<file path="src/rtl/adbg_jsp_16550_pkg.sv">
`default_nettype none
// ============================================================================
//  Module   : adbg_jsp_16550_pkg
//  Purpose  : Shared constants, types and helpers for the JSP 16550 APB core:
//             register indices, IIR codes, FCR layout and RX trigger levels.
//  Revision : 1.0  initial release
// ============================================================================
package adbg_jsp_16550_pkg;

    // Register indices (PADDR)
    localparam logic [2:0] REG_RBR_THR = 3'd0;
    localparam logic [2:0] REG_IER     = 3'd1;
    localparam logic [2:0] REG_IIR_FCR = 3'd2;
    localparam logic [2:0] REG_LCR     = 3'd3;
    localparam logic [2:0] REG_MCR     = 3'd4;
    localparam logic [2:0] REG_LSR     = 3'd5;
    localparam logic [2:0] REG_MSR     = 3'd6;
    localparam logic [2:0] REG_SCR     = 3'd7;

    // IIR codes, highest priority first
    localparam logic [7:0] IIR_RLS  = 8'hC6;
    localparam logic [7:0] IIR_RDA  = 8'hC4;
    localparam logic [7:0] IIR_CTO  = 8'hCC;
    localparam logic [7:0] IIR_THRE = 8'hC2;
    localparam logic [7:0] IIR_NONE = 8'hC1;

    // Modem status is fixed: CTS/DSR/DCD asserted
    localparam logic [7:0] MSR_VALUE = 8'hB0;

    // RX trigger level selection held in FCR[7:6]
    typedef enum logic [1:0] {
        TRIG_ONE       = 2'b00,
        TRIG_QUARTER   = 2'b01,
        TRIG_HALF      = 2'b10,
        TRIG_NEAR_FULL = 2'b11
    } trig_e;

    // FCR write layout
    typedef struct packed {
        trig_e      trig;
        logic [2:0] rsvd;
        logic       tx_clr;
        logic       rx_clr;
        logic       fifo_en;
    } fcr_struct;

    // Interrupt identification: first matching source wins
    function automatic logic [7:0] iir_code(
        input logic       oe,
        input logic [2:0] ier,
        input logic       rx_trig,
        input logic       timeout,
        input logic       thre_arm,
        input logic       temt
    );
        logic [7:0] code;
        if (oe & ier[2])                   code = IIR_RLS;
        else if (rx_trig & ier[0])         code = IIR_RDA;
        else if (timeout & ier[0])         code = IIR_CTO;
        else if (thre_arm & temt & ier[1]) code = IIR_THRE;
        else                               code = IIR_NONE;
        return code;
    endfunction

endpackage
`default_nettype wire

</file>
<file path="src/rtl/adbg_jsp_apb_uart16550_if.sv">
`default_nettype none
// ============================================================================
//  Module   : adbg_jsp_apb_uart16550_if
//  Purpose  : APB3 bus bundle (3-bit index, 8-bit data) for the JSP 16550.
//  Revision : 1.0  initial release
// ============================================================================
interface adbg_jsp_apb_uart16550_if;
    logic       PSEL;
    logic       PENABLE;
    logic       PWRITE;
    logic [2:0] PADDR;
    logic [7:0] PWDATA;
    logic [7:0] PRDATA;
    logic       PREADY;
    logic       PSLVERR;

    modport master (
        output PSEL, PENABLE, PWRITE, PADDR, PWDATA,
        input  PRDATA, PREADY, PSLVERR
    );

    modport slave (
        input  PSEL, PENABLE, PWRITE, PADDR, PWDATA,
        output PRDATA, PREADY, PSLVERR
    );
endinterface
`default_nettype wire

</file>
<file path="src/rtl/adbg_jsp_sync_fifo.sv">
`default_nettype none
// ============================================================================
//  Module   : adbg_jsp_sync_fifo
//  Purpose  : Single-clock FIFO with synchronous clear. A push into a full
//             FIFO is accepted only when a pop happens in the same cycle;
//             clear overrides both push and pop.
//  Revision : 1.0  initial release
// ============================================================================
module adbg_jsp_sync_fifo #(
    parameter  int DEPTH = 16,
    parameter  int WIDTH = 8,
    localparam int CW    = $clog2(DEPTH) + 1,
    localparam int AW    = $clog2(DEPTH)
) (
    input  wire logic             PCLK,
    input  wire logic             rst_i,
    input  wire logic             push,
    input  wire logic             pop,
    input  wire logic             clr,
    input  wire logic [WIDTH-1:0] din,
    output logic      [WIDTH-1:0] dout,
    output logic      [CW-1:0]    count,
    output logic                  full,
    output logic                  empty
);

    logic [WIDTH-1:0] mem_q [DEPTH];
    logic [WIDTH-1:0] mem_d [DEPTH];
    logic [AW-1:0]    wr_ptr_q, wr_ptr_d;
    logic [AW-1:0]    rd_ptr_q, rd_ptr_d;
    logic [CW-1:0]    count_q, count_d;
    logic             push_ok;
    logic             pop_ok;

    assign full  = (count_q == CW'(DEPTH));
    assign empty = (count_q == '0);
    assign count = count_q;
    assign dout  = mem_q[rd_ptr_q];

    // Next-state of storage, pointers and occupancy
    always_comb begin
        mem_d    = mem_q;
        wr_ptr_d = wr_ptr_q;
        rd_ptr_d = rd_ptr_q;
        count_d  = count_q;
        pop_ok   = pop & ~empty;
        push_ok  = push & (~full | pop_ok);
        if (clr) begin
            wr_ptr_d = '0;
            rd_ptr_d = '0;
            count_d  = '0;
        end else begin
            if (push_ok) begin
                // When full with a pop, wr_ptr equals rd_ptr: the head is
                // replaced only after it has been read out this cycle.
                mem_d[wr_ptr_q] = din;
                wr_ptr_d        = wr_ptr_q + AW'(1);
            end
            if (pop_ok) begin
                rd_ptr_d = rd_ptr_q + AW'(1);
            end
            count_d = count_q + CW'(push_ok) - CW'(pop_ok);
        end
    end

    // State registers, cleared asynchronously
    always_ff @(posedge PCLK or posedge rst_i) begin
        if (rst_i) begin
            for (int i = 0; i < DEPTH; i++) begin
                mem_q[i] <= '0;
            end
            wr_ptr_q <= '0;
            rd_ptr_q <= '0;
            count_q  <= '0;
        end else begin
            mem_q    <= mem_d;
            wr_ptr_q <= wr_ptr_d;
            rd_ptr_q <= rd_ptr_d;
            count_q  <= count_d;
        end
    end

endmodule
`default_nettype wire

</file>
<file path="src/rtl/adbg_jsp_apb_uart16550.sv">
`default_nettype none
// ============================================================================
//  Module   : adbg_jsp_apb_uart16550
//  Purpose  : PCLK-domain core of the JTAG Serial Port. 16550-style APB
//             register file over an RX FIFO (JTAG->host) and a TX FIFO
//             (host->JTAG), with trigger levels, overrun, character timeout,
//             loopback and PSLVERR on illegal FIFO accesses.
//  Revision : 1.0  initial release
// ============================================================================
module adbg_jsp_apb_uart16550
    import adbg_jsp_16550_pkg::*;
#(
    parameter  int DEPTH   = 16,
    parameter  int TIMEOUT = 1024,
    localparam int CW      = $clog2(DEPTH) + 1
) (
    input  wire logic                 PCLK,
    input  wire logic                 rst_i,
    input  wire logic                 jsp_wr_i,
    input  wire logic [7:0]           jsp_wdata_i,
    input  wire logic                 jsp_rd_i,
    output logic      [7:0]           jsp_rdata_o,
    output logic      [CW-1:0]        jsp_tx_avail_o,
    output logic      [CW-1:0]        jsp_rx_free_o,
    adbg_jsp_apb_uart16550_if.slave   apb,
    output logic                      int_o
);

    localparam int TW = $clog2(TIMEOUT + 1);

    // Registers
    logic [3:0]    ier_q, ier_d;
    logic [7:0]    lcr_q, lcr_d;
    logic [4:0]    mcr_q, mcr_d;
    logic [7:0]    scr_q, scr_d;
    logic [7:0]    dll_q, dll_d;
    logic [7:0]    dlm_q, dlm_d;
    trig_e         trig_q, trig_d;
    logic          oe_q, oe_d;
    logic          arm_q, arm_d;
    logic [TW-1:0] tmo_q, tmo_d;
    logic          int_q, int_d;

    // FIFO interface
    logic [7:0]    rx_dout, tx_dout, rx_din;
    logic [CW-1:0] rx_count, tx_count, rx_count_nxt, tx_count_nxt;
    logic          rx_full, rx_empty, tx_full, tx_empty;
    logic          rx_push_ok, rx_pop_ok, tx_push_ok, tx_pop_ok;
    logic          rx_clr, tx_clr;

    // Access decode
    logic          acc, wr_acc, rd_acc, dlab, loop;
    logic          thr_wr, rbr_rd, ier_wr, fcr_wr, iir_rd, lsr_rd, lb_wr;
    logic          tx_push_req, rx_push_req, oe_set, arm_set, arm_clr;
    fcr_struct     fcr;
    logic [7:0]    iir_now, lsr, rdata;
    logic          unused_fcr_bits;

    function automatic logic [CW-1:0] trig_level(input trig_e t);
        logic [CW-1:0] lvl;
        case (t)
            TRIG_ONE:     lvl = CW'(1);
            TRIG_QUARTER: lvl = CW'(DEPTH / 4);
            TRIG_HALF:    lvl = CW'(DEPTH / 2);
            default:      lvl = CW'(DEPTH - 2);
        endcase
        return lvl;
    endfunction

    assign acc    = apb.PSEL & apb.PENABLE;
    assign wr_acc = acc & apb.PWRITE;
    assign rd_acc = acc & ~apb.PWRITE;
    assign dlab   = lcr_q[7];
    assign loop   = mcr_q[4];
    assign fcr    = fcr_struct'(apb.PWDATA);
    assign unused_fcr_bits = ^{fcr.rsvd, fcr.fifo_en};

    assign thr_wr = wr_acc & (apb.PADDR == REG_RBR_THR) & ~dlab;
    assign rbr_rd = rd_acc & (apb.PADDR == REG_RBR_THR) & ~dlab;
    assign ier_wr = wr_acc & (apb.PADDR == REG_IER) & ~dlab;
    assign fcr_wr = wr_acc & (apb.PADDR == REG_IIR_FCR);
    assign iir_rd = rd_acc & (apb.PADDR == REG_IIR_FCR);
    assign lsr_rd = rd_acc & (apb.PADDR == REG_LSR);

    // FIFO control: a clear beats any push or pop to the same FIFO
    assign rx_clr      = fcr_wr & fcr.rx_clr;
    assign tx_clr      = fcr_wr & fcr.tx_clr;
    assign lb_wr       = thr_wr & loop;
    assign tx_push_req = thr_wr & ~loop;
    // In loopback the THR byte owns the RX write port; a colliding JTAG byte
    // is dropped and reported as an overrun.
    assign rx_push_req = lb_wr | jsp_wr_i;
    assign rx_din      = lb_wr ? apb.PWDATA : jsp_wdata_i;
    assign rx_pop_ok   = rbr_rd & ~rx_empty & ~rx_clr;
    assign tx_pop_ok   = jsp_rd_i & ~tx_empty & ~tx_clr;
    assign rx_push_ok  = rx_push_req & (~rx_full | rx_pop_ok) & ~rx_clr;
    assign tx_push_ok  = tx_push_req & (~tx_full | tx_pop_ok) & ~tx_clr;

    assign rx_count_nxt = rx_clr ? '0 : rx_count + CW'(rx_push_ok) - CW'(rx_pop_ok);
    assign tx_count_nxt = tx_clr ? '0 : tx_count + CW'(tx_push_ok) - CW'(tx_pop_ok);

    assign oe_set  = jsp_wr_i & (lb_wr | (rx_full & ~rx_pop_ok));
    assign iir_now = iir_code(oe_q, ier_q[2:0], rx_count >= trig_level(trig_q),
                              tmo_q == TW'(TIMEOUT), arm_q, tx_empty);
    assign arm_set = (tx_pop_ok & ~tx_push_ok & (tx_count == CW'(1)))
                   | (ier_wr & apb.PWDATA[1] & tx_empty);
    assign arm_clr = thr_wr | (iir_rd & (iir_now == IIR_THRE));

    assign lsr = {1'b0, tx_empty, ~tx_full, 3'b000, oe_q, ~rx_empty};

    adbg_jsp_sync_fifo #(.DEPTH(DEPTH), .WIDTH(8)) u_rx_fifo (
        .PCLK  (PCLK),
        .rst_i (rst_i),
        .push  (rx_push_ok),
        .pop   (rx_pop_ok),
        .clr   (rx_clr),
        .din   (rx_din),
        .dout  (rx_dout),
        .count (rx_count),
        .full  (rx_full),
        .empty (rx_empty)
    );

    adbg_jsp_sync_fifo #(.DEPTH(DEPTH), .WIDTH(8)) u_tx_fifo (
        .PCLK  (PCLK),
        .rst_i (rst_i),
        .push  (tx_push_ok),
        .pop   (tx_pop_ok),
        .clr   (tx_clr),
        .din   (apb.PWDATA),
        .dout  (tx_dout),
        .count (tx_count),
        .full  (tx_full),
        .empty (tx_empty)
    );

    // Register writes, flag updates, timeout and interrupt next-state
    always_comb begin
        ier_d  = ier_q;
        lcr_d  = lcr_q;
        mcr_d  = mcr_q;
        scr_d  = scr_q;
        dll_d  = dll_q;
        dlm_d  = dlm_q;
        trig_d = trig_q;
        if (wr_acc) begin
            case (apb.PADDR)
                REG_RBR_THR: if (dlab) dll_d = apb.PWDATA;
                REG_IER:     if (dlab) dlm_d = apb.PWDATA;
                             else      ier_d = apb.PWDATA[3:0];
                REG_IIR_FCR: trig_d = fcr.trig;
                REG_LCR:     lcr_d  = apb.PWDATA;
                REG_MCR:     mcr_d  = apb.PWDATA[4:0];
                REG_SCR:     scr_d  = apb.PWDATA;
                default:     ;
            endcase
        end

        // A new overrun in the same cycle as an LSR read stays visible
        if (oe_set)      oe_d = 1'b1;
        else if (lsr_rd) oe_d = 1'b0;
        else             oe_d = oe_q;

        if (arm_clr)      arm_d = 1'b0;
        else if (arm_set) arm_d = 1'b1;
        else              arm_d = arm_q;

        if (rx_push_ok | rx_pop_ok | rx_empty) tmo_d = '0;
        else if (tmo_q != TW'(TIMEOUT))        tmo_d = tmo_q + TW'(1);
        else                                   tmo_d = tmo_q;

        // Evaluated on next-state so int_o rises one cycle after its cause
        int_d = (iir_code(oe_d, ier_d[2:0], rx_count_nxt >= trig_level(trig_d),
                          tmo_d == TW'(TIMEOUT), arm_d, tx_count_nxt == '0)
                 != IIR_NONE);
    end

    // Read data mux, driven only during a read access
    always_comb begin
        rdata = 8'h00;
        if (rd_acc) begin
            case (apb.PADDR)
                REG_RBR_THR: rdata = dlab ? dll_q : (rx_empty ? 8'h00 : rx_dout);
                REG_IER:     rdata = dlab ? dlm_q : {4'h0, ier_q};
                REG_IIR_FCR: rdata = iir_now;
                REG_LCR:     rdata = lcr_q;
                REG_MCR:     rdata = {3'b000, mcr_q};
                REG_LSR:     rdata = lsr;
                REG_MSR:     rdata = MSR_VALUE;
                default:     rdata = scr_q;
            endcase
        end
    end

    // Control/status registers, cleared asynchronously
    always_ff @(posedge PCLK or posedge rst_i) begin
        if (rst_i) begin
            ier_q  <= '0;
            lcr_q  <= '0;
            mcr_q  <= '0;
            scr_q  <= '0;
            dll_q  <= '0;
            dlm_q  <= '0;
            trig_q <= TRIG_ONE;
            oe_q   <= 1'b0;
            arm_q  <= 1'b0;
            tmo_q  <= '0;
            int_q  <= 1'b0;
        end else begin
            ier_q  <= ier_d;
            lcr_q  <= lcr_d;
            mcr_q  <= mcr_d;
            scr_q  <= scr_d;
            dll_q  <= dll_d;
            dlm_q  <= dlm_d;
            trig_q <= trig_d;
            oe_q   <= oe_d;
            arm_q  <= arm_d;
            tmo_q  <= tmo_d;
            int_q  <= int_d;
        end
    end

    assign apb.PRDATA  = rdata;
    assign apb.PREADY  = 1'b1;
    assign apb.PSLVERR = (lb_wr & ~rx_push_ok) | (tx_push_req & ~tx_push_ok)
                       | (rbr_rd & rx_empty);

    assign jsp_rdata_o    = tx_empty ? 8'h00 : tx_dout;
    assign jsp_tx_avail_o = tx_count;
    assign jsp_rx_free_o  = CW'(DEPTH) - rx_count;
    assign int_o          = int_q;

endmodule
`default_nettype wire

</file>
<file path="src/flat_wrapper.sv">
// flat-port wrapper written by rule: the top's interface ports become plain ports
module adbg_jsp_apb_uart16550_flat import adbg_jsp_16550_pkg::*;
#(
    parameter  int DEPTH   = 16,
    parameter  int TIMEOUT = 1024,
    localparam int CW      = $clog2(DEPTH) + 1
)
  (PCLK, rst_i, jsp_wr_i, jsp_wdata_i, jsp_rd_i, jsp_rdata_o, jsp_tx_avail_o, jsp_rx_free_o, int_o, apb_PSEL, apb_PENABLE, apb_PWRITE, apb_PADDR, apb_PWDATA, apb_PRDATA, apb_PREADY, apb_PSLVERR);
  adbg_jsp_apb_uart16550_if apb_i ();
  input  wire logic PCLK;
  input  wire logic rst_i;
  input  wire logic jsp_wr_i;
  input  wire logic [7:0] jsp_wdata_i;
  input  wire logic jsp_rd_i;
  output logic      [7:0] jsp_rdata_o;
  output logic      [CW-1:0] jsp_tx_avail_o;
  output logic      [CW-1:0] jsp_rx_free_o;
  output logic int_o;
  input wire logic [$bits(apb_i.PSEL)-1:0] apb_PSEL;
  input wire logic [$bits(apb_i.PENABLE)-1:0] apb_PENABLE;
  input wire logic [$bits(apb_i.PWRITE)-1:0] apb_PWRITE;
  input wire logic [$bits(apb_i.PADDR)-1:0] apb_PADDR;
  input wire logic [$bits(apb_i.PWDATA)-1:0] apb_PWDATA;
  output wire logic [$bits(apb_i.PRDATA)-1:0] apb_PRDATA;
  output wire logic [$bits(apb_i.PREADY)-1:0] apb_PREADY;
  output wire logic [$bits(apb_i.PSLVERR)-1:0] apb_PSLVERR;
  assign apb_i.PSEL = apb_PSEL;
  assign apb_i.PENABLE = apb_PENABLE;
  assign apb_i.PWRITE = apb_PWRITE;
  assign apb_i.PADDR = apb_PADDR;
  assign apb_i.PWDATA = apb_PWDATA;
  assign apb_PRDATA = apb_i.PRDATA;
  assign apb_PREADY = apb_i.PREADY;
  assign apb_PSLVERR = apb_i.PSLVERR;
  adbg_jsp_apb_uart16550 #(.DEPTH(DEPTH), .TIMEOUT(TIMEOUT)) u_core (.PCLK(PCLK), .rst_i(rst_i), .jsp_wr_i(jsp_wr_i), .jsp_wdata_i(jsp_wdata_i), .jsp_rd_i(jsp_rd_i), .jsp_rdata_o(jsp_rdata_o), .jsp_tx_avail_o(jsp_tx_avail_o), .jsp_rx_free_o(jsp_rx_free_o), .apb(apb_i), .int_o(int_o));
endmodule
</file>
<file path="config.mk">
export PLATFORM = ihp-sg13g2
export DESIGN_NAME = adbg_jsp_apb_uart16550_flat
export DESIGN_NICKNAME = d
export VERILOG_FILES = /design/src/rtl/adbg_jsp_16550_pkg.sv /design/src/rtl/adbg_jsp_apb_uart16550_if.sv /design/src/rtl/adbg_jsp_sync_fifo.sv /design/src/rtl/adbg_jsp_apb_uart16550.sv /design/src/flat_wrapper.sv
export SDC_FILE = /design/constraint.sdc
export NUM_CORES = 1
export LEC_CHECK = 0
export BUFFER_PORTS_ARGS = -buffer_cell sg13g2_buf_2
export CAP_MARGIN = 20
export CORE_MARGIN = 22
export CORE_UTILIZATION = 55
export DETAILED_ROUTE_END_ITERATION = 12
export PLACE_DENSITY = 0.72
export SYNTH_ARGS = -nofsm -noshare
export SYNTH_HDL_FRONTEND = slang
export SYNTH_HIERARCHICAL = 1
export SYNTH_SLANG_ARGS = --single-unit
</file>
<file path="constraint.sdc">
create_clock -name PCLK -period 3.34 [get_ports PCLK]
set_input_delay 0.501 -clock PCLK [delete_from_list [all_inputs] [get_ports PCLK]]
set_output_delay 0.501 -clock PCLK [all_outputs]
set_load 0.1 [all_outputs]
</file>
==> results_dict.tcl, run 1 <==
set metrics [dict create \
    status "finished clean" \
    cts_made_buffers 52 \
    r2r-end "u_core/u_rx_fifo/mem_q[81]$_DFFE_PP0P_" \
    synth_area_leaders "dfrbpq_1 (52%), mux2_1 (19%), mux4_1 (6.0%), buf_8 (3.1%), nor2_1 (2.0%)" \
    synth.avg_cell_area_sq_um 22.1 \
    timing.reg2reg.setup_slack_ps 940 \
    clock_sinks 339 \
    ys_seq_elements 339 \
    powerDensity_nw_per_um2 413 \
    wl_metal3_microns 27100 \
    area_growth_pct 6.74 \
    wl_metal4_microns 1560 \
    leakagePower_nw 1700 \
    cp_slowest_cell "buf_1" \
    crit_top_cell "a22oi_1" \
    drv_fanout 0 \
    track_usage_pct 9.43 \
    max_freq_mhz 365 \
    yosys.area.top_type "dfrbpq_1" \
    synth_top_area_share_pct 51.7 \
    start_util_pct 55.9 \
    drive_gt1_share_pct 10.1 \
    antenna_left 0 \
    grt_pass1_wl_microns 89800 \
    dr.pass1.iters 4 \
    portBuffers 53 \
    period_share_pct 82.0 \
    io_pins 55 \
    clockBufferDepth 3 \
    slew_viol_final 0 \
    cts_hold_buf 0 \
    vias 11579 \
    reg2reg_depth 11 \
    peakVddDrop_mv 6.32 \
    taps 0 \
    tritoncts "built" \
    period_minus_slack_ps 2740 \
    dieArea_sq_um 81700 \
    wl_microns 59100 \
    synth_ff_type "dfrbpq_1" \
    rsz0062_at_grt "no" \
    grt_pass1_vias 12164 \
    cts_setup_buffers 0 \
    antenna_found_initial 0 \
    place.gp.congestion 0.480 \
    synthDistinctLibCells 41 \
    placeableCoreArea_sq_um 57500 \
    drc 0 \
    hold_viol 0 \
    die_w_microns 286 \
    clk_pin_slew_worst_paths_ps 30 \
    yosys_warnings 6 \
    yosysSeqAreaShare_pct 51.7 \
    via_per_inst 7.33 \
    tns_ps 0 \
    min_from "u_core/dll_q[6]$_DFFE_PP0P_" \
    grt_overflow 0 \
    power_mw 14.2 \
    critPathMaxFanout 8 \
    finClkSkew_ps 12.4 \
    max_stage_delay_ps 380 \
    fillers 2721 \
    cp-end-kind "output pin" \
    core.rowCount 63 \
    maxSlewHeadroom_pct 81.9 \
    min_path_type "reg2reg" \
    synth_cells 1453 \
    place_hpwl_microns 44100 \
    insertedDiodeCount 0 \
    worstPathArrival_ps 2240 \
    cp_cell_sequence "buf_1, mux4_1, a22oi_1, nand2_1, a22oi_1, o21ai_1, a221oi_1, nor2_1, buf_2" \
    tightest_slew_ps 454 \
    clk_latency_ps 320 \
    grt_max_degree 9 \
    wl_per_cell_microns 37.4 \
    final_common_cell "dfrbpq_1" \
    cp-startpoint "u_core/u_rx_fifo/rd_ptr_q[0]$_DFFE_PP0P_" \
    critPathRequiredTime_ps 2840 \
    worstSetupPathType "reg2out" \
    wl_metal2_microns 30500 \
    r2r_start "u_core/u_rx_fifo/count[1]$_DFF_PP0_" \
    first_iter_violations 614 \
    htreeDepth 3 \
    maxCapViolCount 0 \
    start_kind "flop" \
    setup_viol 0 \
    die_h_microns 286 \
    syn-num-nets 1479 \
    fin_nets 1602 \
    ctsResizeCount 0 \
    synth_area_sq_um 32100 \
    root_buffer "buf_8" \
    final_cell_mix "dfrbpq_1 (339), mux2_1 (329), buf_1 (157), nor2_1 (87), nand2_1 (73)" \
    crit_end "apb_PRDATA[0]" \
]
[state kept, by name (all words and copies together), names as in the netlist, 5 cells and up]
name / count
u_core/scr_q: 8
u_core/mcr_q: 5
u_core/tmo_q: 11
u_core/u_tx_fifo/mem_q: 128
u_core/lcr_q: 8
u_core/dll_q: 8
u_core/u_rx_fifo/count: 5
u_core/u_tx_fifo/count: 5
u_core/dlm_q: 8
u_core/u_rx_fifo/mem_q: 128
[worst min-delay path by stage]
stage	endpoint	slack, ps	depth (start not counted)
final	u_core/dll_q[6]$_DFFE_PP0P_	290	2
after detailed placement	u_core/dll_q[6]$_DFFE_PP0P_	280	2
after CTS	u_core/dll_q[6]$_DFFE_PP0P_	290	2
after floorplan	u_core/dll_q[1]$_DFFE_PP0P_	260	2
after global routing	u_core/dll_q[6]$_DFFE_PP0P_	300	2
after global placement	u_core/dll_q[6]$_DFFE_PP0P_	280	2
[kinds of logic (layout without fill, tap and decap cells)]
group,count (synthesis),after routing,synth area share (%)
AND/OR/NAND/NOR,364,364,10.4
AO/OA/AOI/OAI,153,153,5.13
buffers and inverters,184,311,6.61
flip-flops,339,339,51.7
XOR/XNOR,23,23,1.04
multiplexers,389,389,25.2
other,1,1,0.0226
[power by group]
| group | total, mW | internal [mW] | switching, mW |
|---|---|---|---|
| Clock | 3.51 | 2.32 | 1.19 |
| Combinational | 3.42 | 1.67 | 1.75 |
| Sequential | 7.25 | 6.83 | 0.420 |
| Total | 14.2 | 10.8 | 3.37 |
[per-stage QoR]
stage | hold slack (ps) | std cells | instance area [sq um] | setup slack (ps) | util [%]
finish | 291 | 1580 | 34300 | 601 | 59.7
global route | 304 | 1580 | 34300 | 420 | 59.7
CTS | 290 | 1580 | 34300 | 582 | 59.7
detailed placement | 282 | 1522 | 31900 | 702 | 55.4
global placement | 276 | 1522 | 31900 | 766 | 55.4
floorplan | 263 | 1453 | 32100 | 225 | -
[critical path: cells and delay by family (launching register included)]
kind | cells | cell delay, ps
compound gates | 4 | 440
buf+inv | 2 | 590
simple gates | 2 | 220
flops | 1 | 310
mux | 1 | 360
[area by class of cell]
class	instances	area (sq um)	area share [%]
Clock buffer	58	2430	7.10
Inverter	43	238	0.693
Multi-Input combinational cell	929	13400	39.1
Sequential cell	339	16600	48.4
Tie cell	1	7.26	0.0212
Timing Repair Buffer	210	1620	4.72
[metal layers]
metal / GRT usage [%] / up-vias / part of all wire (%)
Metal5: 0 / - / 0
Metal4: 0.0425 / 0 / 2.6
Metal2: 22.9 / 5570 / 52
Metal3: 15.6 / 264 / 46
Metal1: - / 5745 / -
[cells in the mapped netlist, types with 3 or more instances]
master and n:
a221oi_1 20, nand2b_1 29, inv_1 41, and2_1 15, xor2_1 8, or2_1 10, buf_8 42, nand4_1 9
buf_1 68, or3_1 7, buf_2 20, mux4_1 51, mux2_2 9, nand3_1 18, mux2_1 329, nor4_1 13
or4_1 7, nand2_2 16, and3_1 7, a21oi_1 38, a21o_1 11, nor2_1 87, nor2b_1 26, buf_4 9
o21ai_1 40, nor3_1 24, and4_1 8, dfrbpq_1 339, nand2_1 73, a22oi_1 35, nor4_2 7, nand3b_1 3
a21oi_2 9, xnor2_1 15
Note: power is estimated with default switching activity, not from simulation.
==> inputs of run 2 (changes only) <==
--- a/config.mk
+++ b/config.mk
@@ -5,12 +5,13 @@
 export SDC_FILE = /design/constraint.sdc
 export NUM_CORES = 1
 export LEC_CHECK = 0
+export ABC_AREA = 1
 export BUFFER_PORTS_ARGS = -buffer_cell sg13g2_buf_2
 export CAP_MARGIN = 20
 export CORE_MARGIN = 22
 export CORE_UTILIZATION = 55
 export DETAILED_ROUTE_END_ITERATION = 12
-export PLACE_DENSITY = 0.72
+export PLACE_DENSITY = 0.76
 export SYNTH_ARGS = -nofsm -noshare
 export SYNTH_HDL_FRONTEND = slang
 export SYNTH_HIERARCHICAL = 1
==> constraint.sdc (replaced) <==
create_clock -name PCLK -period 2.5 [get_ports PCLK]
set_input_delay 0.375 -clock PCLK [delete_from_list [all_inputs] [get_ports PCLK]]
set_output_delay 0.375 -clock PCLK [all_outputs]
set_load 0.1 [all_outputs]
==> run 2 against run 1 <==
Compared with the run above:
- highest routed layer is now Metal5
- largest cell class unchanged
- via count rose by 31%
- critical path depth rose by 2
- combinational power rose by 32%
- power rose by 34%
==> results_dict.tcl, run 2 <==
set metrics [dict create \
    tns_ps 0 \
    grt_overflow 0 \
    clock_power_share_pct 24.7 \
    p_int_mw 13.7 \
    grt_max_degree 9 \
    switchingPower_mw 5.31 \
    place_area_sq_um 32000 \
    yosysMostFrequentCell "nand2_1" \
    holdWs_ps 278 \
    power_mw 19.0 \
    setup_viol 0 \
    final_area_sq_um 34700 \
    cts_hold_buf 0 \
    max_freq_mhz 422 \
    die_w_microns 281 \
    synth_cells 1992 \
    yosys.area.top_type "dfrbpq_1" \
    synth.avg_cell_area_sq_um 15.5 \
    via_per_inst 6.75 \
    cp_cell_sequence "inv_1, buf_1, buf_1, o21ai_1, a21oi_1, a221oi_1, nor2_1, nor3_1, nor2_1, nor2b_1, buf_2" \
    synth_ff_type "dfrbpq_1" \
    fillers 2766 \
    maxSlewHeadroom_pct 83.5 \
    min_from "apb_PWDATA[2]" \
    die_h_microns 281 \
    path_buf_inv 4 \
    taps 0 \
    synth_area_leaders "dfrbpq_1 (54%), o21ai_1 (11%), nand2_1 (9.9%), nor2_1 (3.7%), nand3_1 (2.4%)" \
    fin_nets 2269 \
    cpLargestDelayFamily "buffers and inverters" \
    first_iter_violations 1045 \
    peakVddDrop_mv 14.5 \
    start_util_pct 55.6 \
    slew_viol_final 0 \
    finClkSkew_ps 16.5 \
    syn-num-nets 2018 \
    period_minus_slack_ps 2370 \
    min_path_type "in2reg" \
    synth_top_area_share_pct 53.9 \
    final_common_cell "nand2_1" \
    portBuffers 53 \
    clock_sinks 339 \
    yosysSeqAreaShare_pct 53.9 \
    p_seq_share_pct 51.5 \
    synthTopCellsByCount "nand2_1 (419), o21ai_1 (370), dfrbpq_1 (339)" \
    critPathRequiredTime_ps 2120 \
    switching_share_pct 27.9 \
    drv_fanout 0 \
    dr.pass1.iters 5 \
    antenna_found_initial 0 \
    drc 0 \
    p_comb_share_pct 23.8 \
    grt_pass1_wl_microns 99500 \
    dieArea_sq_um 78700 \
    final_cell_mix "nand2_1 (418), o21ai_1 (370), dfrbpq_1 (337), buf_1 (222), nor2_1 (155)" \
    powerDensity_nw_per_um2 549 \
    yosys_warnings 6 \
    leakagePower_nw 1510 \
    clk_latency_ps 320 \
    cp_slowest_cell "buf_2" \
    critPathMaxFanout 8 \
    worstPathArrival_ps 2000 \
    place.gp.congestion 0.492 \
    root_buffer "buf_8" \
    cp-startpoint "u_core/u_tx_fifo/rd_ptr_q[1]$_DFFE_PP0P_" \
    period_share_pct 94.8 \
    maxCapViolCount 0 \
    io_pins 55 \
    max_stage_delay_ps 240 \
    status "finished clean" \
    tightest_slew_ps 413 \
    fin_cells 2247 \
    wl_microns 64700 \
    synthDistinctLibCells 36 \
    reg.largest.list "u_core/u_rx_fifo/mem_q (128), u_core/u_tx_fifo/mem_q (128), u_core/tmo_q (11)" \
    cp-end-kind "output pin" \
    vias 15178 \
    numPlacedInstances 2185 \
    clockBufferDepth 3 \
    grt_pass1_vias 14650 \
    drive_gt1_share_pct 11.2 \
    antenna_left 0 \
    placeableCoreArea_sq_um 55300 \
    track_usage_pct 10.6 \
    core.rowCount 62 \
    insertedDiodeCount 0 \
    area_growth_pct 12.8 \
    tritoncts "built" \
    r2r_start "u_core/u_rx_fifo/count[4]$_DFF_PP0_" \
    htreeDepth 3 \
    clk_pin_slew_worst_paths_ps 30 \
    cts_made_buffers 52 \
    worstSetupPathType "reg2out" \
    place_hpwl_microns 48800 \
    ys_seq_elements 339 \
    start_kind "flop" \
    hold_viol 0 \
    synth_area_sq_um 30800 \
    timing.reg2reg.setup_slack_ps 190 \
    wl_per_cell_microns 28.8 \
]
## run 2: cell types whose count changed in the layout (fill, tap and decap cells not counted), moves of 51 or more
cell / delta
nand2_1: +345
o21ai_1: +330
nor2_1: +68
buf_1: +65
mux4_1: -51
mux2_1: -329
inv_1: +87
nand3_1: +63
## run 2: what timing repair did
| item | 4_1_cts | 5_1_grt |
|---|---|---|
| gates resized for setup | 5 | 28 |
| cloned | 0 | 0 |
| setup endpoints to repair | 4 | 72 |
| pin swaps | 0 | 6 |
| setup buffers | 0 | 4 |
| endpoints found under the hold margin | 0 | 0 |
## run 2: per-stage QoR
step                utilization, %  setup slack, ps
floorplan                        -              145
global placement              57.9             96.4
detailed placement            57.9             40.7
CTS                           62.4             6.17
global route                  62.7            -15.1
finish                        62.7              129
## run 2: final cells by class
cell class / count / area, sq um / area share, %
clock buffers: 58 / 2430 / 7.01
inverters: 139 / 795 / 2.29
multi-input cells: 1408 / 12400 / 35.7
flip-flops and latches: 339 / 16600 / 47.8
tie cells: 1 / 7.26 / 0.0209
repair buffers: 302 / 2470 / 7.11
## run 2: worst min-delay path, delay by kind of cell
| family | cells | cell delay, ps |
|---|---|---|
| compound gates | 1 | 60 |
| buf+inv | 2 | 130 |
## run 2: kinds of logic after synthesis
kind of cell           synth area share, %
other                               0.0236
XOR/XNOR                             0.566
buffers and inverters                 6.06
AO/OA/AOI/OAI                         14.9
flip-flops                            53.9
AND/OR/NAND/NOR                       24.5
## run 2: routing by layer
layer   track usage, %  wire length [microns]
Metal4           0.608                   3910
Metal3            16.6                  28200
Metal5               0                     18
Metal2            26.3                  32600
## run 2: path summary, 6_finish.rpt
path,endpoint,depth (start not counted)
min in group asynchronous,u_core/u_rx_fifo/mem_q[123]$_DFFE_PP0P_,2
setup reg to reg,u_core/u_rx_fifo/mem_q[56]$_DFFE_PP0P_,15
max in group asynchronous,u_core/tmo_q[4]$_DFF_PP0_,5
setup / recovery,jsp_rdata_o[5],11
hold / removal,u_core/u_tx_fifo/mem_q[90]$_DFFE_PP0P_,3
hold reg to reg,u_core/u_rx_fifo/mem_q[106]$_DFFE_PP0P_,2
## run 2: power groups by stage
stage / sequential [mW] / clock, mW / combinational [mW]
after CTS: 9.81 / 4.72 / 4.43
after global routing: 9.91 / 4.91 / 4.98
after detailed placement: 9.85 / 0 / 4.40
after floorplan: 9.86 / 0 / 3.10
after global placement: 9.83 / 0 / 4.29
final: 9.82 / 4.70 / 4.53
==> inputs of run 3 (changes only) <==
--- a/config.mk
+++ b/config.mk
@@ -11,6 +11,7 @@
 export CORE_MARGIN = 22
 export CORE_UTILIZATION = 55
 export DETAILED_ROUTE_END_ITERATION = 12
+export MAX_ROUTING_LAYER = Metal4
 export PLACE_DENSITY = 0.76
 export SYNTH_ARGS = -nofsm -noshare
 export SYNTH_HDL_FRONTEND = slang
==> run 3 against run 2 <==
Compared with the run above:
- wire length grew 0.11%
- sequential power hardly changed
- largest power group unchanged
- non-clock buffer count rose by 4
- clock skew is 1.9 ps higher
- cell count rose by 0.18%
- flip-flop and latch count is the same
- design area grew 0.14%
- power grew 0.22%
- count of clock-buffer cells in the layout unchanged
- die area stayed put
- first-iteration DRC count fell by 4.7%
- sequential share of layout area is 0.065 points lower
==> results_dict.tcl, run 3 (synthesis gave the netlist of run 2 again) <==
set metrics [dict create \
    htreeDepth 3 \
    setup_viol 0 \
    setup_slack_ps 124 \
    vias 15290 \
    clockBufferDepth 3 \
    critPathRequiredTime_ps 2120 \
    clk_pin_slew_worst_paths_ps 30 \
    first_iter_violations 996 \
    dr.pass1.iters 5 \
    seqCellArea_sq_um 16600 \
    placeableCoreArea_sq_um 55300 \
    powerDensity_nw_per_um2 549 \
    min_path_type "in2reg" \
    critPathMaxFanout 7 \
    die_h_microns 281 \
    maxCapViolCount 0 \
    cts_made_buffers 52 \
    grt_pass1_vias 14764 \
    fillers 2761 \
    peakVddDrop_mv 14.6 \
    final_common_cell "nand2_1" \
    antenna_found_initial 0 \
    p_int_mw 13.8 \
    tritoncts "built" \
    core.rowCount 62 \
    period_minus_slack_ps 2380 \
    drive_gt1_share_pct 11.2 \
    switching_share_pct 28.0 \
    leakagePower_nw 1510 \
    grt_max_degree 9 \
    die_w_microns 281 \
    area_growth_pct 12.9 \
    io_pins 55 \
    post-place-ws_ps 40.7 \
    finClkSkew_ps 18.4 \
    grt_pass1_wl_microns 99800 \
    clk_latency_ps 330 \
    cp-end-kind "output pin" \
    insertedDiodeCount 0 \
    power_mw 19.1 \
    wl_microns 64700 \
    root_buffer "buf_8" \
    dieArea_sq_um 78700 \
    timing.reg2reg.setup_slack_ps 220 \
    maxSlewHeadroom_pct 83.1 \
    max_freq_mhz 421 \
    portBuffers 53 \
    cts_hold_buf 0 \
    reg.largest.list "u_core/u_rx_fifo/mem_q (128), u_core/u_tx_fifo/mem_q (128), u_core/tmo_q (11)" \
    fin_nets 2273 \
    wl_per_cell_microns 28.8 \
    period_share_pct 95.0 \
    start_util_pct 55.6 \
    place_hpwl_microns 48800 \
    place.gp.congestion 0.611 \
    multi_input_area_sq_um 12400 \
    hold_viol 0 \
    start_kind "flop" \
    track_usage_pct 14.7 \
    p_comb_share_pct 23.9 \
    switchingPower_mw 5.34 \
    antenna_left 0 \
    drv_fanout 0 \
    worstSetupPathType "reg2out" \
    grt_overflow 0 \
    via_per_inst 6.79 \
    worstPathArrival_ps 2000 \
    slew_viol_final 0 \
    clock_power_share_pct 24.7 \
    clock_sinks 339 \
    taps 0 \
    status "finished clean" \
    tightest_slew_ps 423 \
    final_cell_mix "nand2_1 (418), o21ai_1 (370), dfrbpq_1 (337), buf_1 (226), nor2_1 (154)" \
    drc 0 \
    p_seq_share_pct 51.5 \
]
-- run 3: what timing repair did --
item | 4_1_cts | 5_1_grt
gates resized for setup | 5 | 29
gates cloned | 0 | 0
pin swaps | 0 | 8
hold endpoints to repair | 0 | 0
endpoints found under the setup margin | 4 | 86
setup buffers | 0 | 8
-- run 3: area by class of cell --
cell class | count | area share, %
Multi-Input combinational cell | 1408 | 35.7
Inverter | 139 | 2.29
Tie cell | 1 | 0.0209
Clock buffer | 58 | 7.00
Timing Repair Buffer | 306 | 7.22
Sequential cell | 339 | 47.8
-- run 3: path summary, 6_finish.rpt --
| path | from | end | cells past startpoint |
|---|---|---|---|
| max reg2reg | u_core/u_rx_fifo/count[4]$_DFF_PP0_ | u_core/u_rx_fifo/mem_q[40]$_DFFE_PP0P_ | 16 |
| min reg2reg | u_core/u_tx_fifo/mem_q[63]$_DFFE_PP0P_ | u_core/u_tx_fifo/mem_q[63]$_DFFE_PP0P_ | 2 |
| max in group asynchronous | rst_i | u_core/tmo_q[4]$_DFF_PP0_ | 5 |
| min in group asynchronous | rst_i | u_core/u_rx_fifo/mem_q[123]$_DFFE_PP0P_ | 2 |
| min | apb_PWDATA[2] | u_core/u_tx_fifo/mem_q[90]$_DFFE_PP0P_ | 3 |
| max | u_core/u_tx_fifo/rd_ptr_q[1]$_DFFE_PP0P_ | jsp_rdata_o[2] | 10 |
-- run 3: metrics by stage --
stage | TNS [ps] | instance area [sq um] | cells | hold WS [ps] | util [%]
after CTS | 0 | 34500 | 2243 | 244 | 62.4
after global routing | -0.784 | 34800 | 2251 | 245 | 62.8
after detailed placement | 0 | 32000 | 2185 | 279 | 57.9
after floorplan | 0 | 30800 | 1992 | 266 | -
final | 0 | 34800 | 2251 | 278 | 62.8
after global placement | 0 | 32000 | 2185 | 277 | 57.9
-- run 3: power groups by stage --
stage	Clock [mW]	Combinational [mW]	Sequential (mW)
6_report	4.71	4.56	9.82
5_1_grt	4.91	5.00	9.91
4_1_cts	4.72	4.43	9.81
3_5_place_dp	0	4.40	9.85
3_3_place_gp	0	4.29	9.83
2_1_floorplan	0	3.10	9.86
-- run 3: critical path, cell delays in order (launching register included) --
cell	delay, ps
dfrbpq_1	210
inv_1	150
nor2_2	180
buf_1	200
buf_1	190
a21oi_1	120
nand3_1	90
nand3_1	120
nand2_1	70
nor2b_1	100
buf_2	230
-- run 3: metal layers --
layer / global-route usage, % / wire, microns / up-vias
Metal3: 16.5 / 28300 / 546
Metal1: - / - / 7448
Metal5: - / 0 / -
Metal4: 0.780 / 4000 / 0
Metal2: 26.2 / 32400 / 7296
